## config.mk

```make
export PLATFORM = asap7
export DESIGN_NAME = top_controller
export DESIGN_NICKNAME = d
export VERILOG_FILES = /design/src/rtl/top_ctrl_pkg.sv /design/src/rtl/top_controller.sv
export SDC_FILE = /design/constraint.sdc
export NUM_CORES = 1
export LEC_CHECK = 0
export ABC_AREA = 1
export BUFFER_PORTS_ARGS = -buffer_cell BUFx2_ASAP7_75t_R
export CAP_MARGIN = 0
export CORE_UTILIZATION = 30
export CORNER = BC
export CTS_BUF_LIST = BUFx4_ASAP7_75t_R BUFx8_ASAP7_75t_R
export CTS_CLUSTER_DIAMETER = 8
export DETAILED_ROUTE_END_ITERATION = 6
export SETUP_SLACK_MARGIN = 2.0
export SLEW_MARGIN = 10
export SYNTH_ARGS = -nofsm -noshare
export SYNTH_HDL_FRONTEND = slang
export SYNTH_SLANG_ARGS = --single-unit
```

## constraint.sdc

```tcl
# times in ps, capacitances in fF
create_clock -name clk -period 250 [get_ports clk]
set_input_delay 75 -clock clk [delete_from_list [all_inputs] [get_ports clk]]
set_output_delay 75 -clock clk [all_outputs]
set_load 0.5 [all_outputs]
```

## src/rtl/top_ctrl_pkg.sv

```systemverilog
// Shared types for the attention-pass sequencer: state encoding, enable bundle
// and the state-to-enable decode.
package top_ctrl_pkg;

  localparam int NUM_WEIGHT_DEF = 4;
  localparam int NUM_TOKENS_DEF = 21;
  localparam int CNT_W_DEF      = 8;

  typedef enum logic [3:0] {
    ST_IDLE    = 4'd0,
    ST_LOAD_W  = 4'd1,
    ST_GEN_K   = 4'd2,
    ST_STORE_K = 4'd3,
    ST_GEN_Q   = 4'd4,
    ST_LOAD_Q  = 4'd5,
    ST_SOFTMAX = 4'd6,
    ST_QK      = 4'd7,
    ST_MAC     = 4'd8,
    ST_STORE_S = 4'd9,
    ST_DONE    = 4'd10
  } state_t;

  typedef struct packed {
    logic cs_qkv;
    logic cimeb_qkv;
    logic cs_qk;
    logic k_mode_qk;
    logic q_mode_qk;
    logic en_softmax;
    logic cme_softmax;
    logic weight_dma;
    logic loadk_dma;
    logic loadq_dma;
    logic loadscore_dma;
  } enables_t;

  function automatic enables_t decode_state(input state_t st);
    enables_t e;
    e = '0;
    case (st)
      ST_LOAD_W: begin
        e.weight_dma = 1'b1;
        e.cs_qkv     = 1'b1;
      end
      ST_GEN_K, ST_GEN_Q: begin
        e.cs_qkv    = 1'b1;
        e.cimeb_qkv = 1'b1;
      end
      ST_STORE_K: begin
        e.cs_qk     = 1'b1;
        e.k_mode_qk = 1'b1;
        e.loadk_dma = 1'b1;
      end
      ST_LOAD_Q: begin
        e.cs_qk     = 1'b1;
        e.loadq_dma = 1'b1;
      end
      ST_SOFTMAX: begin
        e.en_softmax  = 1'b1;
        e.cme_softmax = 1'b1;
      end
      ST_QK: begin
        e.cs_qk     = 1'b1;
        e.q_mode_qk = 1'b1;
      end
      ST_MAC: begin
        e.cs_qkv     = 1'b1;
        e.cimeb_qkv  = 1'b1;
        e.en_softmax = 1'b1;
      end
      ST_STORE_S: begin
        e.loadscore_dma = 1'b1;
        e.en_softmax    = 1'b1;
      end
      default: e = '0;
    endcase
    return e;
  endfunction

endpackage

```

## src/rtl/top_controller.sv

```systemverilog
// Attention-pass sequencer: weight load, K generation/store, then a per-token
// loop of Q load, softmax (skipped on the first pass), QK, MAC and score store.
module top_controller
  import top_ctrl_pkg::*;
#(
  parameter int NUM_WEIGHT = NUM_WEIGHT_DEF,
  parameter int NUM_TOKENS = NUM_TOKENS_DEF,
  parameter int CNT_W      = CNT_W_DEF
) (
  input  logic clk,
  input  logic rst,
  input  logic done_weight_dma,
  input  logic done_cimeb_qkv,
  input  logic done_k_mode_dma,
  input  logic done_loadq_dma,
  input  logic done_q_mode_qk,
  input  logic done_cme_softmax,
  input  logic down_loadscore_dma,
  input  logic done_loadk_dma,
  output logic enable_cs_qkv,
  output logic enable_cimeb_qkv,
  output logic enable_cs_qk,
  output logic enable_k_mode_qk,
  output logic enable_q_mode_qk,
  output logic enable_en_softmax,
  output logic enable_cme_softmax,
  output logic enable_weight_dma,
  output logic enable_loadk_dma,
  output logic enable_loadq_dma,
  output logic enable_loadscore_dma
);

  localparam logic [CNT_W-1:0] W_LAST = CNT_W'(NUM_WEIGHT - 1);
  localparam logic [CNT_W-1:0] T_LAST = CNT_W'(NUM_TOKENS - 1);
  localparam logic [CNT_W-1:0] C_MAX  = '1;

  state_t           state, state_nxt;
  logic [CNT_W-1:0] wcnt, wcnt_nxt;
  logic [CNT_W-1:0] tcnt, tcnt_nxt;
  logic             first, first_nxt;
  enables_t         en;

  // The K-transfer done is not part of the sequence; kept only to close the port.
  logic unused_loadk;
  assign unused_loadk = done_loadk_dma;

  always_ff @(posedge clk or posedge rst) begin
    if (rst) begin
      state <= ST_IDLE;
      wcnt  <= '0;
      tcnt  <= '0;
      first <= 1'b1;
    end else begin
      state <= state_nxt;
      wcnt  <= wcnt_nxt;
      tcnt  <= tcnt_nxt;
      first <= first_nxt;
    end
  end

  // Each state reacts only to its own unit's done; everything else is ignored.
  always_comb begin
    state_nxt = state;
    wcnt_nxt  = wcnt;
    tcnt_nxt  = tcnt;
    first_nxt = first;
    case (state)
      ST_IDLE: state_nxt = ST_LOAD_W;
      ST_LOAD_W: begin
        if (done_weight_dma) begin
          if (wcnt == W_LAST) begin
            wcnt_nxt  = '0;
            state_nxt = ST_GEN_K;
          end else if (wcnt != C_MAX) begin
            wcnt_nxt = wcnt + 1'b1;
          end
        end
      end
      ST_GEN_K:   if (done_cimeb_qkv)   state_nxt = ST_STORE_K;
      ST_STORE_K: if (done_k_mode_dma)  state_nxt = ST_GEN_Q;
      ST_GEN_Q:   if (done_cimeb_qkv)   state_nxt = ST_LOAD_Q;
      ST_LOAD_Q:  if (done_loadq_dma)   state_nxt = first ? ST_QK : ST_SOFTMAX;
      ST_SOFTMAX: if (done_cme_softmax) state_nxt = ST_QK;
      ST_QK:      if (done_q_mode_qk)   state_nxt = ST_MAC;
      ST_MAC:     if (done_cimeb_qkv)   state_nxt = ST_STORE_S;
      ST_STORE_S: begin
        if (down_loadscore_dma) begin
          first_nxt = 1'b0;
          if (tcnt != C_MAX) tcnt_nxt = tcnt + 1'b1;
          state_nxt = (tcnt == T_LAST) ? ST_DONE : ST_LOAD_Q;
        end
      end
      ST_DONE: state_nxt = ST_DONE;
      default: state_nxt = ST_IDLE;
    endcase
  end

  // Moore decode straight off the state register, so reset clears it at once.
  always_comb en = decode_state(state);

  assign enable_cs_qkv        = en.cs_qkv;
  assign enable_cimeb_qkv     = en.cimeb_qkv;
  assign enable_cs_qk         = en.cs_qk;
  assign enable_k_mode_qk     = en.k_mode_qk;
  assign enable_q_mode_qk     = en.q_mode_qk;
  assign enable_en_softmax    = en.en_softmax;
  assign enable_cme_softmax   = en.cme_softmax;
  assign enable_weight_dma    = en.weight_dma;
  assign enable_loadk_dma     = en.loadk_dma;
  assign enable_loadq_dma     = en.loadq_dma;
  assign enable_loadscore_dma = en.loadscore_dma;

endmodule

```

==> reports/qor.csv, run 1 <==
metric,value,unit
status,"finished, violations left",
failing checks,negative setup slack,
WL/cell,1.230,um
Syn Inst Count,195,
TritonRoute pass-1 iters,3,
placed insts,302,
"commonest non-fill, non-tap cells in the layout","INVx1, BUFx3, NAND2x1",
Mapped Avg Cell Area,0.1304,sq um
IO Port Bufs,19,
layout cell share with drive strength beyond 1,0.3849,
crit path time final,251.8,ps
GR Util All Layers,0.04252,
VDD IR max,6.424,mV
CP max-delay cell,DFFASRHQNx1,
Setup WS post-layout,-1.798,ps
largest net degree at the start of global routing,13,
final hold vios,0,
R2R setup slack,39,ps
Critical path buffers and inverters,4,
Yosys top cell area share,0.3131,
CTS buffer count,3,
grt total ovfl,0,
hold_buf cts,0,
WP depth,6,
Final setup viols,3,
#FFs+latches synth,21,
pwr dens,30070,nW/um^2
Reg-to-Reg Start,state[1],
FILL cells,424,
Post-Route WL,407,um
Skew-Pair Late Insertion Delay,40,ps
Worst Setup SP,state[1],
vias after detailed routing,1670,
end of the worst register-to-register path,state[2],
clock tree from TritonCTS,done,
die width,11.21,um
Setup TNS,-3.865,ps
Layout area overhead,29.47,%
part of the cycle the worst path needs,1.007,
Multi-input gate area,15.57,sq um
nets,276,
gpl congestion,0.5189,
Die H,11.21,um
DR iter-0 viols,24,
Antenna Cells,0,
CP Launch Type,flop,
Worst Setup EP,enable_weight_dma,
Clock Tree Root,BUFx4,
Max Slew Vio Count,0,
Fmax achieved,3971,MHz
core area,81.79,sq um
first-pass GRT wire length,705,um
die area,125.6,sq um
post-route ant nets,0,
clk sinks,21,
post-route insts no fill,331,
Max Cap Viol,0,
"CTS clk-pin slew, worst paths",17,ps
cell family with most CP delay,flip-flops,
Initial Util,0.3109,
Total Power,0.9898,mW
WHS Path Cells,1,
vias in the first global route,1588,
worst slew pin tran,78.08,ps
"Cell Area, Synth",25.43,sq um
post-synthesis sequential area ratio,0.3131,
"commonest non-fill, non-tap cell in the layout",INVx1,
drt drc,0,
Clock Path Buffers,2,
Clock Skews,2.403,ps
RSZ-0062 raised after global routing,yes,
DP HPWL,335.9,um
CTS H-tree depth,1,
CP endpoint kind,primary output,
synth unique cells,29,
minimum hold slack,40.67,ps
Hold/Removal Path Class,flop to flop,
Worst R2R Path Depth,12,
largest cells by area after synthesis,"DFFASRHQNx1, NAND2x1, NOR2x1",
worst-path cell chain,INVx4 -> BUFx3 -> NOR2x2 -> NAND2x2 -> INVx1 -> BUFx2,
crit path max fanout,5,
final core occ,0.4025,
vias per cell,5.045,
LEAKAGE,19.10,nW
CP Class,flop to primary output,
required time worst endpoint,175,ps
IO Pins,21,
arrival time worst endpoint,177,ps
"area leader, netlist",DFFASRHQNx1,
headroom to the max-slew limit,0.7560,
Ys Warns,1,
register area,7.961,sq um
CP peak stage delay,57,ps
row count,33,
## layer usage
metal  wire, um  global-route usage  up-vias
M1            -                   -      717
M2          172              0.1004      901
M3          205             0.08803       45
M4           20            0.003896        7
M5            8             0.01315        0
M6            0                   0        0
M7            0                   0        -
## sequential cells by signal, indices dropped and copies added, names as in the netlist
| name | cells |
|---|---|
| first | 1 |
| state | 4 |
| tcnt | 8 |
| wcnt | 8 |
## cell type report
class | count | share of cell area
multi-input cells | 135 | 0.4730
flip-flops and latches | 21 | 0.2418
repair buffers | 47 | 0.1311
well taps | 66 | 0.05846
inverters | 37 | 0.05669
tie cells | 21 | 0.02790
clock buffers | 3 | 0.009300
clock inverters | 1 | 0.001771
## worst register-to-register path: cells and delay by family (launching register included)
family	cells	stage delay, ps
compound gates	1	10
flops	1	57
buf+inv	5	67
simple gates	6	66
## synthesized netlist by cell type
| library cell | n |
|---|---|
| AND3x2 | 1 |
| NAND3x1 | 8 |
| INVx3 | 3 |
| NAND3x2 | 1 |
| AND4x1 | 1 |
| INVx4 | 2 |
| AND2x4 | 2 |
| AOI21x1 | 12 |
| TIEHIx1 | 1 |
| AND3x4 | 2 |
| XOR2x1 | 1 |
| OAI21x1 | 11 |
| NOR2x1 | 21 |
| XNOR2x2 | 1 |
| AND2x2 | 11 |
| NOR3x1 | 1 |
| OR3x1 | 1 |
| INVx1 | 29 |
| OAI22x1 | 3 |
| NAND2x1 | 25 |
| OA21x2 | 1 |
| DFFASRHQNx1 | 21 |
| INVx2 | 3 |
| XOR2x2 | 7 |
| AND3x1 | 4 |
| AO21x1 | 5 |
| BUFx2 | 1 |
| NOR2x2 | 9 |
| NAND2x2 | 7 |
## worst min path at each step
stage	start	to	slack (ps)
CTS	tcnt[1]	tcnt[1]	41
global route	tcnt[1]	tcnt[1]	42
detailed placement	first	first	41
floorplan	first	first	39
global placement	first	first	40
finish	first	first	41
## per-stage QoR
| step | worst slack, ps | cell area (sq um) |
|---|---|---|
| after floorplan | 34.05 | 26.30 |
| after global routing | -9.930 | 32.92 |
| final | -1.798 | 32.92 |
| after CTS | -5.606 | 32.12 |
| after global placement | 19.81 | 29.80 |
| after detailed placement | 18.07 | 29.80 |
## where the power goes
| group | switching (mW) | total [mW] | internal (mW) | leakage (nW) |
|---|---|---|---|---|
| Sequential | 0.0450 | 0.224 | 0.179 | 2.37 |
| Clock | 0.0414 | 0.0717 | 0.0303 | 0.261 |
| Combinational | 0.366 | 0.694 | 0.328 | 16.5 |
| Total | 0.452 | 0.990 | 0.538 | 19.1 |
## cells by family after synthesis
family	after synthesis	synth area share
AOI/OAI and AO/OA	32	0.1439
other	1	0.001720
buffers and inverters	38	0.07511
DFF	21	0.3131
and+or+nand+nor	94	0.4088
xor gates and xnor gates	9	0.05734
## repair_timing
item / 4_1_cts / 5_1_grt
setup buffers: 18 / 7
gates resized for setup: 3 / 7
pin swaps: 6 / 4
endpoints found under the setup margin: 9 / 11
No activity file was read; power rests on OpenSTA's default activity.
==> run 2, diff against run 1 <==
--- a/config.mk
+++ b/config.mk
@@ -13,6 +13,7 @@
 export CTS_BUF_LIST = BUFx4_ASAP7_75t_R BUFx8_ASAP7_75t_R
 export CTS_CLUSTER_DIAMETER = 8
 export DETAILED_ROUTE_END_ITERATION = 6
+export REMOVE_ABC_BUFFERS = 1
 export SETUP_SLACK_MARGIN = 2.0
 export SLEW_MARGIN = 10
 export SYNTH_ARGS = -nofsm -noshare
==> run 2 against run 1 <==
Against the previous run: the flow still finishes with violations (negative setup slack); sequential share of layout area grew 0.14 points; cell area down 0.58%; flip-flop and latch count is the same; count of clock-buffer cells in the layout is the same; critical path depth rose by 1; register-to-register slack better by 2 ps; critical path type unchanged; largest cell class unchanged.
==> reports/qor.csv, run 2 (synthesis gave the netlist of run 1 again) <==
metric,value,unit
post-route insts no fill,329,
die area,125.6,sq um
TritonRoute pass-1 iters,2,
Post-Route WL,399,um
crit path time final,250.2,ps
CTS H-tree depth,1,
gpl congestion,0.5034,
clk sinks,21,
"commonest non-fill, non-tap cells in the layout","INVx1, NAND2x1, BUFx3",
first-pass GRT wire length,703,um
CP max-delay cell,DFFASRHQNx1,
Max Slew Vio Count,0,
status,"finished, violations left",
die width,11.21,um
Die H,11.21,um
row count,33,
RSZ-0062 raised after global routing,yes,
LEAKAGE,18.90,nW
Initial Util,0.3109,
internal power,0.5298,mW
largest net degree at the start of global routing,16,
M2 global-route usage,0.09640,
CP Launch Type,flop,
GR Layer Usage M4,0.004870,
Final setup viols,1,
switching share of power,0.4577,
Layout area overhead,28.72,%
worst-path cell chain,INVx4 -> NAND2x2 -> NOR2x1 -> INVx1 -> NAND2x1 -> AO21x1 -> BUFx3,
post-route ant nets,0,
Skew-Pair Late Insertion Delay,40,ps
CTS buffer count,3,
core area,81.79,sq um
Place WS,18.52,ps
final hold vios,0,
part of the power in combinational logic,0.699,
Max Cap Viol,0,
required time worst endpoint,175,ps
vias in the first global route,1688,
crit path max fanout,3,
Clock Skews,2.770,ps
Top Usage Layer GRT,M2,
failing checks,negative setup slack,
CP peak stage delay,55,ps
GR Util All Layers,0.04193,
Clock Tree Root,BUFx4,
pwr dens,29840,nW/um^2
vias after detailed routing,1663,
minimum hold slack,40.63,ps
VDD IR max,6.540,mV
largest registers,"tcnt: 8 flops, wcnt: 8 flops, state: 4 flops",
drt drc,0,
CP Class,flop to primary output,
headroom to the max-slew limit,0.6933,
DP HPWL,318.3,um
part of the cycle the worst path needs,1.001,
Antenna Cells,0,
Fmax achieved,3997,MHz
worst slew pin tran,98.14,ps
IO Pins,21,
GR Util M3,0.08853,
Setup WS post-layout,-0.1616,ps
CP endpoint kind,primary output,
vias per cell,5.055,
Hold/Removal Path Class,flop to flop,
DR iter-0 viols,18,
NetSw,0.4471,mW
sequential power share,0.228,
IO Port Bufs,19,
Clock Path Buffers,2,
WL/cell,1.213,um
nets,274,
Clk pwr share,0.073,
grt total ovfl,0,
Total Power,0.9768,mW
layout cell share with drive strength beyond 1,0.3840,
placed insts,302,
"CTS clk-pin slew, worst paths",19,ps
"commonest non-fill, non-tap cell in the layout",INVx1,
clock tree from TritonCTS,done,
arrival time worst endpoint,175,ps
run 2: critical path, delay by kind of cell (launching register included):
family          cells  cell delay (ps)
flops               1               55
buf+inv             3               33
simple gates        3               30
compound gates      1               16
run 2: path summary, 6_finish.rpt:
check,depth (start not counted),startpoint,slack (ps),endpoint
min in group asynchronous,2,rst,54,wcnt[2]
max in group asynchronous,3,rst,145,wcnt[3]
worst min register to register,1,tcnt[1],41,tcnt[1]
worst max register to register,12,state[1],41,state[0]
worst max-delay path,7,state[1],-0.2,enable_cs_qkv
worst min-delay path,1,tcnt[1],41,tcnt[1]
run 2: cell type report:
| type | count | area [sq um] |
|---|---|---|
| repair buffers | 45 | 4.097 |
| tie cells | 21 | 0.9185 |
| well taps | 66 | 1.925 |
| inverters | 37 | 1.837 |
| clock inverters | 1 | 0.05832 |
| fillers | 424 | 49.06 |
| clock buffers | 3 | 0.3062 |
| flip-flops and latches | 21 | 7.961 |
| multi-input cells | 135 | 15.63 |
run 2: per-layer routing:
layer / wire length (um) / vias to the layer above
M1: - / 713
M2: 177 / 907
M3: 196 / 33
M4: 15 / 10
M5: 10 / 0
M6: 0 / 0
M7: 0 / -
run 2: metrics by stage:
stage	instance area, sq um	utilization	setup TNS, ps
after floorplan	26.23	-	0
after global placement	29.80	0.3643	0
after detailed placement	29.80	0.3643	0
after CTS	32.38	0.3959	-0.3938
after global routing	32.73	0.4002	-30.48
final	32.73	0.4002	-0.1616
run 2: timing repair:
action,in CTS,in global routing
setup endpoints to repair,7,8
hold buffers,0,0
endpoints found under the hold margin,0,0
cloned,0,0
setup buffers,21,2
pin swaps,7,6
resized for setup,4,5
run 2: power groups by stage:
stage	Sequential (mW)	Combinational (mW)	Clock (mW)
finish	0.222	0.683	0.0713
global route	0.226	0.716	0.0774
CTS	0.223	0.669	0.0729
detailed placement	0.238	0.552	0
global placement	0.238	0.552	0
floorplan	0.239	0.472	0
==> run 3, diff against run 2 <==
--- a/config.mk
+++ b/config.mk
@@ -10,7 +10,7 @@
 export CAP_MARGIN = 0
 export CORE_UTILIZATION = 30
 export CORNER = BC
-export CTS_BUF_LIST = BUFx4_ASAP7_75t_R BUFx8_ASAP7_75t_R
+export CTS_BUF_LIST = BUFx8_ASAP7_75t_R BUFx16f_ASAP7_75t_R
 export CTS_CLUSTER_DIAMETER = 8
 export DETAILED_ROUTE_END_ITERATION = 6
 export REMOVE_ABC_BUFFERS = 1
==> run 3 against run 2 <==
Against the previous run: the run now ends clean; sequential share of layout area increased by 0.098 points; non-clock buffer count decreased by 2; clock skew decreased by 0.90 ps; clock power increased by 38%; count of clock-buffer cells in the layout unchanged; flip-flop and latch count unchanged; critical path depth decreased by 1; cell count decreased by 0.61%; hold slack improved by 0.14 ps; wire length decreased by 2.3%.
==> reports/qor.csv, run 3 (synthesis gave the netlist of run 1 again) <==
metric,value,unit
die area,125.6,sq um
Max Slew Vio Count,0,
grt total ovfl,0,
drt drc,0,
IO Pins,21,
Antenna Cells,0,
vias in the first global route,1611,
Hold/Removal Path Class,flop to flop,
headroom to the max-slew limit,0.6942,
CP endpoint kind,primary output,
nets,272,
CP max-delay cell,DFFASRHQNx1,
Max Cap Viol,0,
LEAKAGE,18.69,nW
"commonest non-fill, non-tap cell in the layout",INVx1,
CP peak stage delay,42,ps
arrival time worst endpoint,170,ps
gpl congestion,0.5034,
crit path max fanout,5,
GR Util All Layers,0.04045,
"CTS clk-pin slew, worst paths",13,ps
DP HPWL,318.3,um
Setup TNS,0,ps
crit path time final,245.1,ps
part of the cycle the worst path needs,0.9803,
Layout area overhead,28.21,%
hold_buf cts,0,
vias per cell,5.067,
first-pass GRT wire length,680,um
Die H,11.21,um
largest registers,"tcnt: 8 flops, wcnt: 8 flops, state: 4 flops",
Fmax achieved,4080,MHz
row count,33,
"commonest non-fill, non-tap cells in the layout","INVx1, NAND2x1, BUFx3",
status,"complete, no violations",
die width,11.21,um
final hold vios,0,
Total Power,0.9858,mW
DRT M2 WL,168,um
CTS buffer count,3,
Final setup viols,0,
DR iter-0 viols,20,
layout cell share with drive strength beyond 1,0.3793,
WL/cell,1.193,um
required time worst endpoint,175,ps
post-route insts no fill,327,
RSZ-0062 raised after global routing,yes,
clock tree from TritonCTS,done,
Post-Route WL,390,um
final core occ,0.3986,
pwr dens,30240,nW/um^2
worst-path cell chain,BUFx6f -> INVx3 -> BUFx3 -> NOR2x2 -> AND2x2 -> BUFx2,
CP Class,flop to primary output,
DR WL M3,190,um
TritonRoute pass-1 iters,2,
M4 WL,20,um
placed insts,302,
Clock Skews,1.869,ps
Clock Tree Root,BUFx8,
cell family with most CP delay,buffers and inverters,
VDD IR max,6.182,mV
vias after detailed routing,1657,
Initial Util,0.3109,
post-route ant nets,0,
largest net degree at the start of global routing,16,
minimum hold slack,40.77,ps
Critical path buffers and inverters,4,
CTS H-tree depth,1,
CP Launch Type,flop,
worst slew pin tran,97.86,ps
IO Port Bufs,19,
core area,81.79,sq um
Skew-Pair Late Insertion Delay,35,ps
clk sinks,21,
Top Layer Used,M5,
Clock Path Buffers,2,
run 3: where the power goes:
group          internal (mW)  total [mW]  switching, mW
Clock                 0.0558      0.0984         0.0426
Sequential             0.180       0.223         0.0427
Combinational          0.305       0.664          0.359
run 3: final timing paths:
check / startpoint / endpoint / slack [ps] / depth (start not counted)
setup / recovery: state[3] / enable_loadq_dma / 5 / 6
hold / removal: tcnt[1] / tcnt[1] / 41 / 1
setup reg to reg: state[1] / state[0] / 42 / 12
hold reg to reg: tcnt[1] / tcnt[1] / 41 / 1
max in group asynchronous: rst / wcnt[3] / 138 / 3
min in group asynchronous: rst / wcnt[2] / 61 / 2
run 3: metal layers:
layer	track usage	up-vias
M1	-	709
M2	0.09522	895
M3	0.08254	45
M4	0.005519	8
M5	0.01247	0
M6	0	0
M7	0	-
run 3: what timing repair did:
item,in CTS,in global routing
pin swaps,2,7
gates resized for setup,1,3
setup buffers,11,10
endpoints found under the setup margin,7,5
run 3: metrics by stage:
stage	cell area (sq um)	setup WS [ps]
2_1_floorplan	26.23	34.05
3_5_place_dp	29.80	18.52
3_3_place_gp	29.80	19.37
6_report	32.60	4.916
5_1_grt	32.60	-1.583
4_1_cts	31.52	1.226
run 3: area by class of cell:
cell class,count,area (sq um)
Clock inverter,1,0.05832
Sequential cell,21,7.961
Timing Repair Buffer,43,3.747
Clock buffer,3,0.5249
Tie cell,21,0.9185
Fill cell,427,49.19
Multi-Input combinational cell,135,15.63
Tap cell,66,1.925
Inverter,37,1.837
run 3: worst reg2reg max path: stages, from the launching register on:
cell and delay [ps]:
DFFASRHQNx1 54, BUFx3 23, NOR2x2 11, INVx3 9
NOR2x2 10, BUFx6f 13, BUFx3 11, NAND2x1 9
NAND2x2 12, INVx2 8, NAND2x2 14, OAI21x1 10
NAND2x1 11
